===== config.mk =====
export PLATFORM = ihp-sg13g2
export DESIGN_NAME = id_ex_stage
export DESIGN_NICKNAME = d
export VERILOG_FILES = /design/src/rtl/id_ex_stage.sv
export SDC_FILE = /design/constraint.sdc
export NUM_CORES = 1
export LEC_CHECK = 0
export BUFFER_PORTS_ARGS = -buffer_cell sg13g2_buf_2
export CELL_PAD_IN_SITES_DETAIL_PLACEMENT = 1
export CELL_PAD_IN_SITES_GLOBAL_PLACEMENT = 2
export CORE_UTILIZATION = 29
export CTS_BUF_LIST = sg13g2_buf_2 sg13g2_buf_4 sg13g2_buf_8
export CTS_CLUSTER_DIAMETER = 50
export DETAILED_ROUTE_END_ITERATION = 10
export PLACE_DENSITY = 0.9
export SLEW_MARGIN = 20
export SYNTH_ARGS = -nofsm -noshare
export SYNTH_HDL_FRONTEND = slang
export SYNTH_SLANG_ARGS = --single-unit

===== constraint.sdc =====
create_clock -name clk -period 1.35 [get_ports clk]
set_clock_uncertainty 0.2 [all_clocks]
set_input_delay 0.135 -clock clk [delete_from_list [all_inputs] [get_ports clk]]
set_output_delay 0.135 -clock clk [all_outputs]
set_load 0.01 [all_outputs]

===== src/rtl/id_ex_stage.sv =====
// ID/EX pipeline register with same-edge write-back bypass, load-use bubble
// insertion, execute back-pressure and branch flush.
module id_ex_stage #(
  parameter int DATA_W = 32,
  parameter int ADDR_W = 5,
  parameter int CNT_W  = 16
) (
  input  logic              clk,
  input  logic              reset,
  input  logic              id_valid,
  input  logic [ADDR_W-1:0] id_PR1,
  input  logic [ADDR_W-1:0] id_PR2,
  input  logic              id_use1,
  input  logic              id_use2,
  input  logic [DATA_W-1:0] RD1,
  input  logic [DATA_W-1:0] RD2,
  input  logic [ADDR_W-1:0] id_WR,
  input  logic [DATA_W-1:0] id_imm,
  input  logic [3:0]        id_alu_op,
  input  logic              id_alu_src,
  input  logic              id_mem_read,
  input  logic              id_mem_write,
  input  logic              id_reg_write,
  input  logic              wb_write,
  input  logic [ADDR_W-1:0] wb_WR,
  input  logic [DATA_W-1:0] wb_WD,
  input  logic              ex_ready,
  input  logic              flush,
  output logic              id_stall,
  output logic              ex_valid,
  output logic [DATA_W-1:0] ex_A,
  output logic [DATA_W-1:0] ex_B,
  output logic [DATA_W-1:0] ex_imm,
  output logic [ADDR_W-1:0] ex_WR,
  output logic [3:0]        ex_alu_op,
  output logic              ex_alu_src,
  output logic              ex_mem_read,
  output logic              ex_mem_write,
  output logic              ex_reg_write,
  output logic [CNT_W-1:0]  stall_count,
  output logic              dbg_state
);

  typedef enum logic {RUN = 1'b0, BUBBLE = 1'b1} state_e;

  typedef struct packed {
    logic              valid;
    logic [DATA_W-1:0] a;
    logic [DATA_W-1:0] b;
    logic [DATA_W-1:0] imm;
    logic [ADDR_W-1:0] wr;
    logic [3:0]        alu_op;
    logic              alu_src;
    logic              mem_read;
    logic              mem_write;
    logic              reg_write;
  } ex_t;

  state_e            state_q, state_d;
  ex_t               ex_q, ex_d;
  logic [CNT_W-1:0]  stall_count_q, stall_count_d;
  logic              hz;
  logic [DATA_W-1:0] op_a, op_b;

  // Valid/ready: ID/EX accepts a decode slot only on an edge with ex_ready=1;
  // decode must hold its instruction whenever id_stall=1.
  always_comb begin
    hz = ex_q.valid & ex_q.mem_read & id_valid &
         ((id_use1 & (id_PR1 == ex_q.wr)) | (id_use2 & (id_PR2 == ex_q.wr)));
    // reg_file writes on this same edge, so RD1/RD2 are still the old values
    op_a = (wb_write && (wb_WR == id_PR1)) ? wb_WD : RD1;
    op_b = (wb_write && (wb_WR == id_PR2)) ? wb_WD : RD2;
    id_stall = ~reset & ~flush & (~ex_ready | hz);
  end

  always_comb begin
    state_d       = state_q;
    ex_d          = ex_q;
    stall_count_d = stall_count_q;
    if (flush) begin
      ex_d    = '0;
      state_d = RUN;
    end else if (ex_ready) begin
      case (state_q)
        RUN:     state_d = hz ? BUBBLE : RUN;
        BUBBLE:  state_d = RUN;
        default: state_d = RUN;
      endcase
      if (hz) begin
        ex_d = '0;
        if (stall_count_q != {CNT_W{1'b1}}) stall_count_d = stall_count_q + 1'b1;
      end else begin
        ex_d.valid     = id_valid;
        ex_d.a         = op_a;
        ex_d.b         = op_b;
        ex_d.imm       = id_imm;
        ex_d.wr        = id_WR;
        ex_d.alu_op    = id_alu_op & {4{id_valid}};
        ex_d.alu_src   = id_alu_src & id_valid;
        ex_d.mem_read  = id_mem_read & id_valid;
        ex_d.mem_write = id_mem_write & id_valid;
        ex_d.reg_write = id_reg_write & id_valid;
      end
    end
  end

  always_ff @(posedge clk) begin
    if (reset) begin
      state_q       <= RUN;
      ex_q          <= '0;
      stall_count_q <= '0;
    end else begin
      state_q       <= state_d;
      ex_q          <= ex_d;
      stall_count_q <= stall_count_d;
    end
  end

  assign ex_valid     = ex_q.valid;
  assign ex_A         = ex_q.a;
  assign ex_B         = ex_q.b;
  assign ex_imm       = ex_q.imm;
  assign ex_WR        = ex_q.wr;
  assign ex_alu_op    = ex_q.alu_op;
  assign ex_alu_src   = ex_q.alu_src;
  assign ex_mem_read  = ex_q.mem_read;
  assign ex_mem_write = ex_q.mem_write;
  assign ex_reg_write = ex_q.reg_write;
  assign stall_count  = stall_count_q;
  assign dbg_state    = state_q;

endmodule


==> reports/metrics.cfg, run 1 <==
[cts]
clockBufferDepth = 3
clk_pin_slew_ns = 0.03
htree_levels = 5
tritoncts = built
clock_sinks = 127
clkLatencyLatePin_ns = 0.30
numCtsBuffers = 49
clockRootBuffer = buf_8

[floorplanning]
die_w_microns = 239
ios = 292
tap_cells = 0
coreArea_sq_mm = 0.0408
die-area_sq_mm = 0.0571
die_h_microns = 239
rows = 53
start_util = 0.296

[place]
gp_congestion = 0.590
placed_cell_area_sq_mm = 0.0168
io_buffers = 291
dp.cells = 1158
hpwl_microns = 30300

[synth]
avgSynthCellArea_sq_um = 18.4
ys_seq_area_frac = 0.516
netlist_instances = 656
syn_area_sq_mm = 0.0121
yosys-top-cells-area = dfrbpq_1 (52%), mux2_1 (9.8%), a21o_1 (6.7%)
synth_cell_types = 32
synth_warnings = 1
synth_top_area_frac = 0.516
synth_seq_cells = 127
yosys.area.top_type = dfrbpq_1

[worst_setup_path]
crit_fanout = 2
path_class = reg -> out
crit_chain = xor2_1, nor4_2, and3_2, buf_8, nor3_2, nor2_2, buf_2
start_kind = flop
slowest_delay_ns = 0.19
arrival_ns = 1.25
crit_family = simple AND/OR/NAND/NOR gates
path_buf_inv = 2
cp_data_required_time_ns = 1.01
crit_path_end_kind = output port
crit_slowest_cell = and3_2

[finish]
fin_area_sq_mm = 0.0213
diodes = 0
syn_to_final_growth_pct = 76.8
layoutNonFillerInstCount = 1380
drive_above_1_share = 0.318
nNetsFinal = 1543
final_common_cell = buf_2
layout_common_cells = buf_2 (305), dlygate4sd3_1 (143), tiehi (127)

[sta]
fanout_violations = 1
max_freq_mhz = 630
rsz0062_at_grt = true
drv_slew = 0
finalCritPeriodShare = 1.18
setup_viol = 127
maxSlewHeadroom = 0.894
hold_viol = 0
fin_crit_ns = 1.59
fin_ws_ns = -0.236
worstMarginPinSlew_ns = 0.266
holdWs_ns = 0.0250

[global_routing]
grt_pass1_vias = 8047
grt_pass1_wl_microns = 66600
grt_usage = 0.104
antenna_found_initial = 0
grt_max_degree = 17
grt_overflow = 0

[drt]
vias = 7659
detail-route-antenna-nets = 0
drc = 0
via_per_inst = 5.55
drt_pass1_iterations = 4
drt_iter0_drc = 546
drt_wl_total_microns = 45900
routedWlPerCell_microns = 33.3

[pwr]
combPwrFrac = 0.105
cellPowerDensity_mw_per_mm2 = 488
leakage_nw = 1270
swShare = 0.178
seqPwrFrac = 0.506
pwr-share-clk = 0.389
finalPower_mw = 10.4
p_int_mw = 8.55
p_sw_mw = 1.86
vdd_ir_drop_max_v = 0.00612

[min_path]
hp-class = in -> reg

[status]
status = finished, violations left
violations = fanout limit, setup timing

[run]
max-cap-violations = 0

==> metrics by stage <==
| stage | TNS (ns) | utilization | setup slack, ns |
|---|---|---|---|
| 6_report | -20.23 | 0.523 | -0.236 |
| 5_1_grt | -31.68 | 0.523 | -0.339 |
| 4_1_cts | -19.37 | 0.510 | -0.247 |
| 3_5_place_dp | -34.11 | 0.413 | -0.377 |
| 3_3_place_gp | -32.66 | 0.413 | -0.366 |
| 2_1_floorplan | 0 | - | 0.000213 |
==> registers in the layout (all words and copies together) (netlist names) <==
| name | count |
|---|---|
| ex_B | 32 |
| stall_count | 16 |
| ex_alu_src | 1 |
| ex_mem_read | 1 |
| ex_mem_write | 1 |
| ex_A | 32 |
| ex_imm | 32 |
| ex_alu_op | 4 |
| ex_reg_write | 1 |
| ex_valid | 1 |
| dbg_state | 1 |
| ex_WR | 5 |
==> cell type report <==
class | instances | area, sq um
clock buffer | 51 | 1170
clock inverter | 1 | 5.44
fill | 2693 | 19400
inverter | 7 | 38.1
multi-input combinational | 461 | 5290
sequential | 127 | 6230
tie | 127 | 922
timing repair buffer | 606 | 7670
==> power groups by stage <==
stage	clock network, mW	registers (mW)	logic (mW)
after floorplan	0	5.31	0.278
after global placement	0	5.30	0.713
after detailed placement	0	5.30	0.721
after CTS	4.08	5.26	0.996
after global routing	4.31	5.27	1.17
final	4.05	5.26	1.09
==> per-layer routing <==
metal   GRT usage  part of all wire  routed length (microns)
Metal3      0.146              0.40                    18200
Metal5          0           0.00028                       13
Metal4    0.00635             0.032                     1460
Metal2      0.281              0.57                    26200
==> cells by family after synthesis <==
logic type                count (synthesis)  share of synthesized area
and+or+nand+nor                         229                      0.183
AOI/OAI and AO/OA                       147                      0.131
DFF                                     127                      0.516
buffers and inverters                    67                     0.0483
muxes                                    65                     0.0977
xor gates and xnor gates                 20                     0.0241
other                                     1                   0.000602
==> final timing paths <==
kind / cells past startpoint / slack (ns) / end / from
worst max-delay path: 7 / -0.24 / id_stall / ex_WR[3]
worst min-delay path: 4 / 0.02 / ex_WR[2] / ex_ready
worst max register to register: 10 / -0.21 / ex_B[4] / ex_WR[3]
worst min register to register: 2 / 0.10 / ex_imm[9] / ex_imm[9]
==> what timing repair did <==
action                     4_1_cts  5_1_grt
pin swaps                       58       40
hold endpoints to repair       114        0
setup buffers                   15       17
hold buffers                   143        0
resized for setup               35       36
setup endpoints to repair      127      128
==> cells in the mapped netlist (all sizes together) <==
cell and count:
nor4 10, or4 1, xnor2 4, a221oi 2, buf 60, o21ai 20, a21oi 60, and4 1
and3 5, nand3 8, nand4 52, dfrbpq 127, and2 70, a22oi 1, mux2 65, nor2b 1
nand2 51, nand2b 1, nor3 5, nor2 7, or2 3, inv 7, tiehi 1, a21o 64
xor2 16, or3 14
==> worst min-delay path, stage by stage <==
cell and delay, ns:
buf_2 0.08, buf_1 0.15, nand4_1 0.07, a21oi_1 0.05
Power figures use the tool's default switching activity.
==> inputs of run 2 (changes only) <==
CORE_MARGIN = 20   (was default)
==> run 2 against run 1 <==
The run still ends with fanout limit, setup timing unresolved; worst setup slack lost 0.023 ns; first-iteration DRC count shrank 14%; non-clock buffer count shrank 10; utilization grew 0.17 points; sequential share of layout area shrank 0.097 points; fmax shrank 1.4%; routed wire length grew 3.5%; combinational power is essentially flat; critical path type is now reg -> reg.
==> reports/metrics.cfg, run 2 (synthesized netlist as in run 1, its figures left out) <==
[finish]
layoutNonFillerInstCount = 1370  ; -0.72%
layout_common_cells = buf_2 (309), dlygate4sd3_1 (146), tiehi (127)
drive_above_1_share = 0.323  ; +0.00451
syn_to_final_growth_pct = 77.4
nNetsFinal = 1533  ; -0.65%
final_common_cell = buf_2
diodes = 0  ; unchanged

[pwr]
p_int_mw = 8.54  ; about the same
leakage_nw = 1280  ; +0.14%
finalPower_mw = 10.4  ; about the same
combPwrFrac = 0.104  ; about the same
seqPwrFrac = 0.506  ; about the same
pwr-share-clk = 0.390  ; about the same
swShare = 0.179  ; about the same
p_sw_mw = 1.86  ; about the same
cellPowerDensity_mw_per_mm2 = 486  ; -0.40%
vdd_ir_drop_max_v = 0.0107  ; +75%

[drt]
via_per_inst = 5.55  ; about the same
wl_metal3_microns = 18100  ; -0.74%
wl_metal4_microns = 1720  ; +17%
drc = 0  ; unchanged
drt_pass1_iterations = 4  ; unchanged
routedWlPerCell_microns = 34.7  ; +4.2%
detail-route-antenna-nets = 0  ; unchanged
drt_wl_total_microns = 47500  ; +3.5%
drt_iter0_drc = 467  ; -14%
wl_metal2_microns = 27700  ; +5.7%
vias = 7597  ; -0.81%

[sta]
finalCritPeriodShare = 1.19  ; +0.0171
max_freq_mhz = 621  ; -1.4%
fin_crit_ns = 1.61  ; +0.0231 ns
setup_viol = 128  ; +0.79%
hold_viol = 0  ; unchanged
rsz0062_at_grt = true
tns_ns = -18.45  ; +1.78 ns
fin_ws_ns = -0.260  ; -0.0231 ns
maxSlewHeadroom = 0.920  ; +0.0260
fanout_violations = 1  ; unchanged
drv_slew = 0  ; unchanged
worstMarginPinSlew_ns = 0.201  ; -0.0651 ns

[run]
max-cap-violations = 0  ; unchanged

[floorplanning]
rows = 53  ; unchanged
die_w_microns = 244  ; +2.1%
die-area_sq_mm = 0.0595  ; +4.2%
die_h_microns = 244  ; +2.1%
start_util = 0.296  ; unchanged
tap_cells = 0  ; unchanged
ios = 292  ; unchanged
coreArea_sq_mm = 0.0408  ; unchanged

[global_routing]
use_metal3 = 0.139  ; -0.00698
grtUsagemetal4 = 0.00791  ; +0.00156
top_usage_layer = Metal2
use_metal2 = 0.283  ; +0.00219
grt_max_degree = 17  ; unchanged
grt_usage = 0.103  ; -0.000999
grt_overflow = 0  ; unchanged
grt_pass1_vias = 8115  ; +0.85%
grt_pass1_wl_microns = 67600  ; +1.5%
antenna_found_initial = 0  ; unchanged

[worst_setup_path]
crit_fanout = 3  ; +1
crit_path_end_kind = flop
crit_chain = xor2_1, nor4_2, and3_1, buf_2, buf_1, buf_1, buf_1, buf_1, buf_1, buf_1, o21ai_1, a21oi_1
path_class = reg -> reg
start_kind = flop
arrival_ns = 1.58  ; +0.33 ns
slowest_delay_ns = 0.19  ; about the same
cp_data_required_time_ns = 1.32  ; +0.31 ns
cp_common_cell = buf_1
crit_slowest_cell = dfrbpq_2

[place]
pre_cts_ws_ns = -0.272  ; +0.105 ns
dp.cells = 1153  ; -0.43%
io_buffers = 291  ; unchanged
gp_congestion = 0.576  ; -2.4%
hpwl_microns = 31300  ; +3.3%

[cts]
clkLatencyLatePin_ns = 0.30  ; about the same
clk_pin_slew_ns = 0.03  ; about the same
clockRootBuffer = buf_8
numCtsBuffers = 49  ; unchanged
clock_sinks = 127  ; unchanged
clockBufferDepth = 3  ; unchanged
htree_levels = 5  ; unchanged
tritoncts = built

[status]
violations = fanout limit, setup timing
status = finished, violations left

[min_path]
hp-class = in -> reg

## run 2: cell count changes in the layout (fill, tap and decap cells not counted), sizes merged
cell         delta
buf            -13
dlygate4sd3     +3
## run 2: worst paths after layout
path / endpoint / cells past startpoint / slack (ns) / from
setup / recovery: dbg_state / 12 / -0.26 / ex_WR[1]
hold / removal: dbg_state / 5 / 0.07 / ex_ready
setup reg to reg: dbg_state / 12 / -0.26 / ex_WR[1]
hold reg to reg: ex_imm[19] / 2 / 0.10 / ex_imm[19]
## run 2: power by group through the flow
stage	clock network, mW	registers [mW]	logic (mW)
after floorplan	0	5.31	0.278
after global placement	0	5.29	0.703
after detailed placement	0	5.30	0.715
after CTS	4.08	5.26	1.03
after global routing	4.29	5.27	1.16
final	4.05	5.26	1.09
## run 2: what timing repair did
action                                  4_1_cts  5_1_grt
endpoints found under the hold margin       115        0
endpoints found under the setup margin      127      128
setup buffers                                18        3
hold buffers                                146        0
pin swaps                                    87       39
gates resized for setup                      71       15
## run 2: cell type report
type	instances	area, sq um
Timing Repair Buffer	596	7710
Fill cell	2685	19400
Clock buffer	51	1170
Clock inverter	1	5.44
Tie cell	127	922
Inverter	7	38.1
Sequential cell	127	6230
Multi-Input combinational cell	461	5320
## run 2: worst max-delay path: cells and delay by family (launching register included)
family / cells / cell delay (ns)
buffers and inverters: 7 / 0.49
and+or+nand+nor: 2 / 0.35
DFF: 1 / 0.19
xor gates and xnor gates: 1 / 0.12
AOI/OAI and AO/OA: 2 / 0.12
## run 2: metal layers
layer   vias up  part of all wire
Metal5        -                 0
Metal3      178              0.38
Metal1     3739                 -
Metal2     3680              0.58
Metal4        0             0.036
## run 2: stage by stage
stage,utilization,hold slack (ns),instance area [sq um]
4_1_cts,0.521,0.0525,21200
6_report,0.525,0.0709,21400
3_5_place_dp,0.410,0.0998,16700
2_1_floorplan,-,0.0464,13000
3_3_place_gp,0.410,0.0895,16700
5_1_grt,0.525,0.0796,21400
==> inputs of run 3 (changes only) <==
GPL_TIMING_DRIVEN = 0   (was default)
==> run 3 against run 2 <==
The flow still finishes with violations (fanout limit, setup timing); critical path type is now reg -> out; critical path depth is 6 lower; largest power group unchanged; worst setup slack better by 0.0078 ns; final cell count fell by 1.2%; flip-flop and latch count unchanged; via count is 1.2% higher; hold slack worse by 0.030 ns.
==> reports/metrics.cfg, run 3 (synthesized netlist as in run 1, its figures left out) <==
[status]
status = finished, violations left
violations = fanout limit, setup timing

[drt]
drc = 0  ; unchanged
wl_metal4_microns = 2350  ; +37%
wl_metal3_microns = 18600  ; +2.9%
detail-route-antenna-nets = 0  ; unchanged
routedWlPerCell_microns = 35.9  ; +3.7%
drt_pass1_iterations = 4  ; unchanged
drt_iter0_drc = 554  ; +19%
drt_wl_total_microns = 48600  ; +2.4%
via_per_inst = 5.68  ; +2.5%
wl_metal2_microns = 27700  ; -0.16%
vias = 7689  ; +1.2%

[global_routing]
grt_pass1_vias = 8063  ; -0.64%
grt_max_degree = 17  ; unchanged
grt_usage = 0.106  ; +0.00317
use_metal3 = 0.144  ; +0.00523
top_usage_layer = Metal2
grt_overflow = 0  ; unchanged
grt_pass1_wl_microns = 69300  ; +2.6%
antenna_found_initial = 0  ; unchanged
grtUsagemetal4 = 0.00791  ; unchanged
use_metal2 = 0.290  ; +0.00769

[worst_setup_path]
crit_slowest_cell = nor4_2
crit_chain = xor2_1, nor4_2, and3_2, nor3_2, nor2_2, buf_2
crit_family = simple AND/OR/NAND/NOR gates
slowest_delay_ns = 0.22  ; +0.03 ns
start_kind = flop
rrSetupSlack_ns = -0.24  ; +0.02 ns
crit_path_end_kind = output port
path_class = reg -> out
crit_fanout = 3  ; unchanged
cp_data_required_time_ns = 1.01  ; -0.31 ns
arrival_ns = 1.27  ; -0.31 ns
path_buf_inv = 1  ; -6

[pwr]
cellPowerDensity_mw_per_mm2 = 497  ; +2.2%
finalPower_mw = 10.4  ; +0.46%
vdd_ir_drop_max_v = 0.00741  ; -31%
leakage_nw = 1290  ; +1.4%

[cts]
clockBufferDepth = 3  ; unchanged
clk_pin_slew_ns = 0.03  ; about the same
clkLatencyLatePin_ns = 0.30  ; about the same
clock_sinks = 127  ; unchanged
htree_levels = 5  ; unchanged
tritoncts = built
numCtsBuffers = 49  ; unchanged
clockRootBuffer = buf_8

[place]
gp_congestion = 0.582  ; +1.1%
io_buffers = 289  ; -0.69%
pre_cts_ws_ns = -0.665  ; -0.393 ns
dp.cells = 1122  ; -2.7%
hpwl_microns = 32400  ; +3.6%

[floorplanning]
die-area_sq_mm = 0.0595  ; unchanged
rows = 53  ; unchanged
die_h_microns = 244  ; unchanged
die_w_microns = 244  ; unchanged
start_util = 0.296  ; unchanged
coreArea_sq_mm = 0.0408  ; unchanged
ios = 292  ; unchanged
tap_cells = 0  ; unchanged

[sta]
rsz0062_at_grt = true
hold_viol = 0  ; unchanged
drv_slew = 0  ; unchanged
max_freq_mhz = 624  ; +0.49%
fanout_violations = 1  ; unchanged
setup_viol = 128  ; unchanged
worstMarginPinSlew_ns = 0.249  ; +0.0477 ns
holdWs_ns = 0.0407  ; -0.0302 ns
maxSlewHeadroom = 0.901  ; -0.0190
finalCritPeriodShare = 1.19  ; -0.00580
fin_crit_ns = 1.60  ; -0.00783 ns
fin_ws_ns = -0.252  ; +0.00783 ns

[finish]
layoutNonFillerInstCount = 1353  ; -1.2%
diodes = 0  ; unchanged
seq_area_sq_mm = 0.00623  ; about the same
utilization = 0.516  ; -0.00903
layout_common_cells = buf_2 (321), dlygate4sd3_1 (145), tiehi (127)
drive_above_1_share = 0.324  ; +0.00184
final_common_cell = buf_2
multiInputGateArea_sq_mm = 0.00529  ; -0.68%
nNetsFinal = 1515  ; -1.2%
syn_to_final_growth_pct = 74.3
nFillCells = 2693  ; +0.30%

[min_path]
hp-class = in -> reg

[run]
max-cap-violations = 0  ; unchanged

-- run 3: final timing paths --
path | start | to | cells past startpoint
worst max-delay path | ex_WR[3] | id_stall | 6
worst min-delay path | reset | stall_count[3] | 4
worst max register to register | ex_WR[3] | ex_A[12] | 9
worst min register to register | ex_alu_op[3] | ex_alu_op[3] | 2
-- run 3: per-stage QoR --
stage	cell area, sq um	TNS [ns]
after floorplan	13000	0
after global placement	15600	-25.10
after detailed placement	16000	-58.31
after CTS	21000	-21.74
after global routing	21000	-33.00
final	21000	-24.20
-- run 3: tightest hold or removal path: cells and delay by family --
family / cells / cell delay (ns)
buffers and inverters: 2 / 0.19
multiplexers: 1 / 0.11
AND/OR/NAND/NOR: 1 / 0.07
-- run 3: area by class of cell --
cell class,instances,share of cell area
buffer,59,0.0443
clock buffer,52,0.0562
clock inverter,1,0.000259
inverter,7,0.00181
multi-input combinational,461,0.251
sequential,127,0.296
tie,127,0.0438
timing repair buffer,519,0.306
-- run 3: report_power, final --
part	switching, mW	total [mW]	internal (mW)
combinational	0.454	1.09	0.634
sequential	0.0380	5.26	5.22
clock	1.40	4.10	2.70
-- run 3: timing repair --
item / in CTS / in global routing
gates cloned: 0 / 0
endpoints found under the setup margin: 125 / 128
pin swaps: 62 / 28
hold buffers: 145 / 0
gates resized for setup: 119 / 6
setup buffers: 29 / 6
endpoints found under the hold margin: 114 / 0
-- run 3: metal layers --
metal,part of all wire,vias up
Metal5,0,-
Metal4,0.048,0
Metal3,0.38,257
Metal2,0.57,3730
Metal1,-,3702
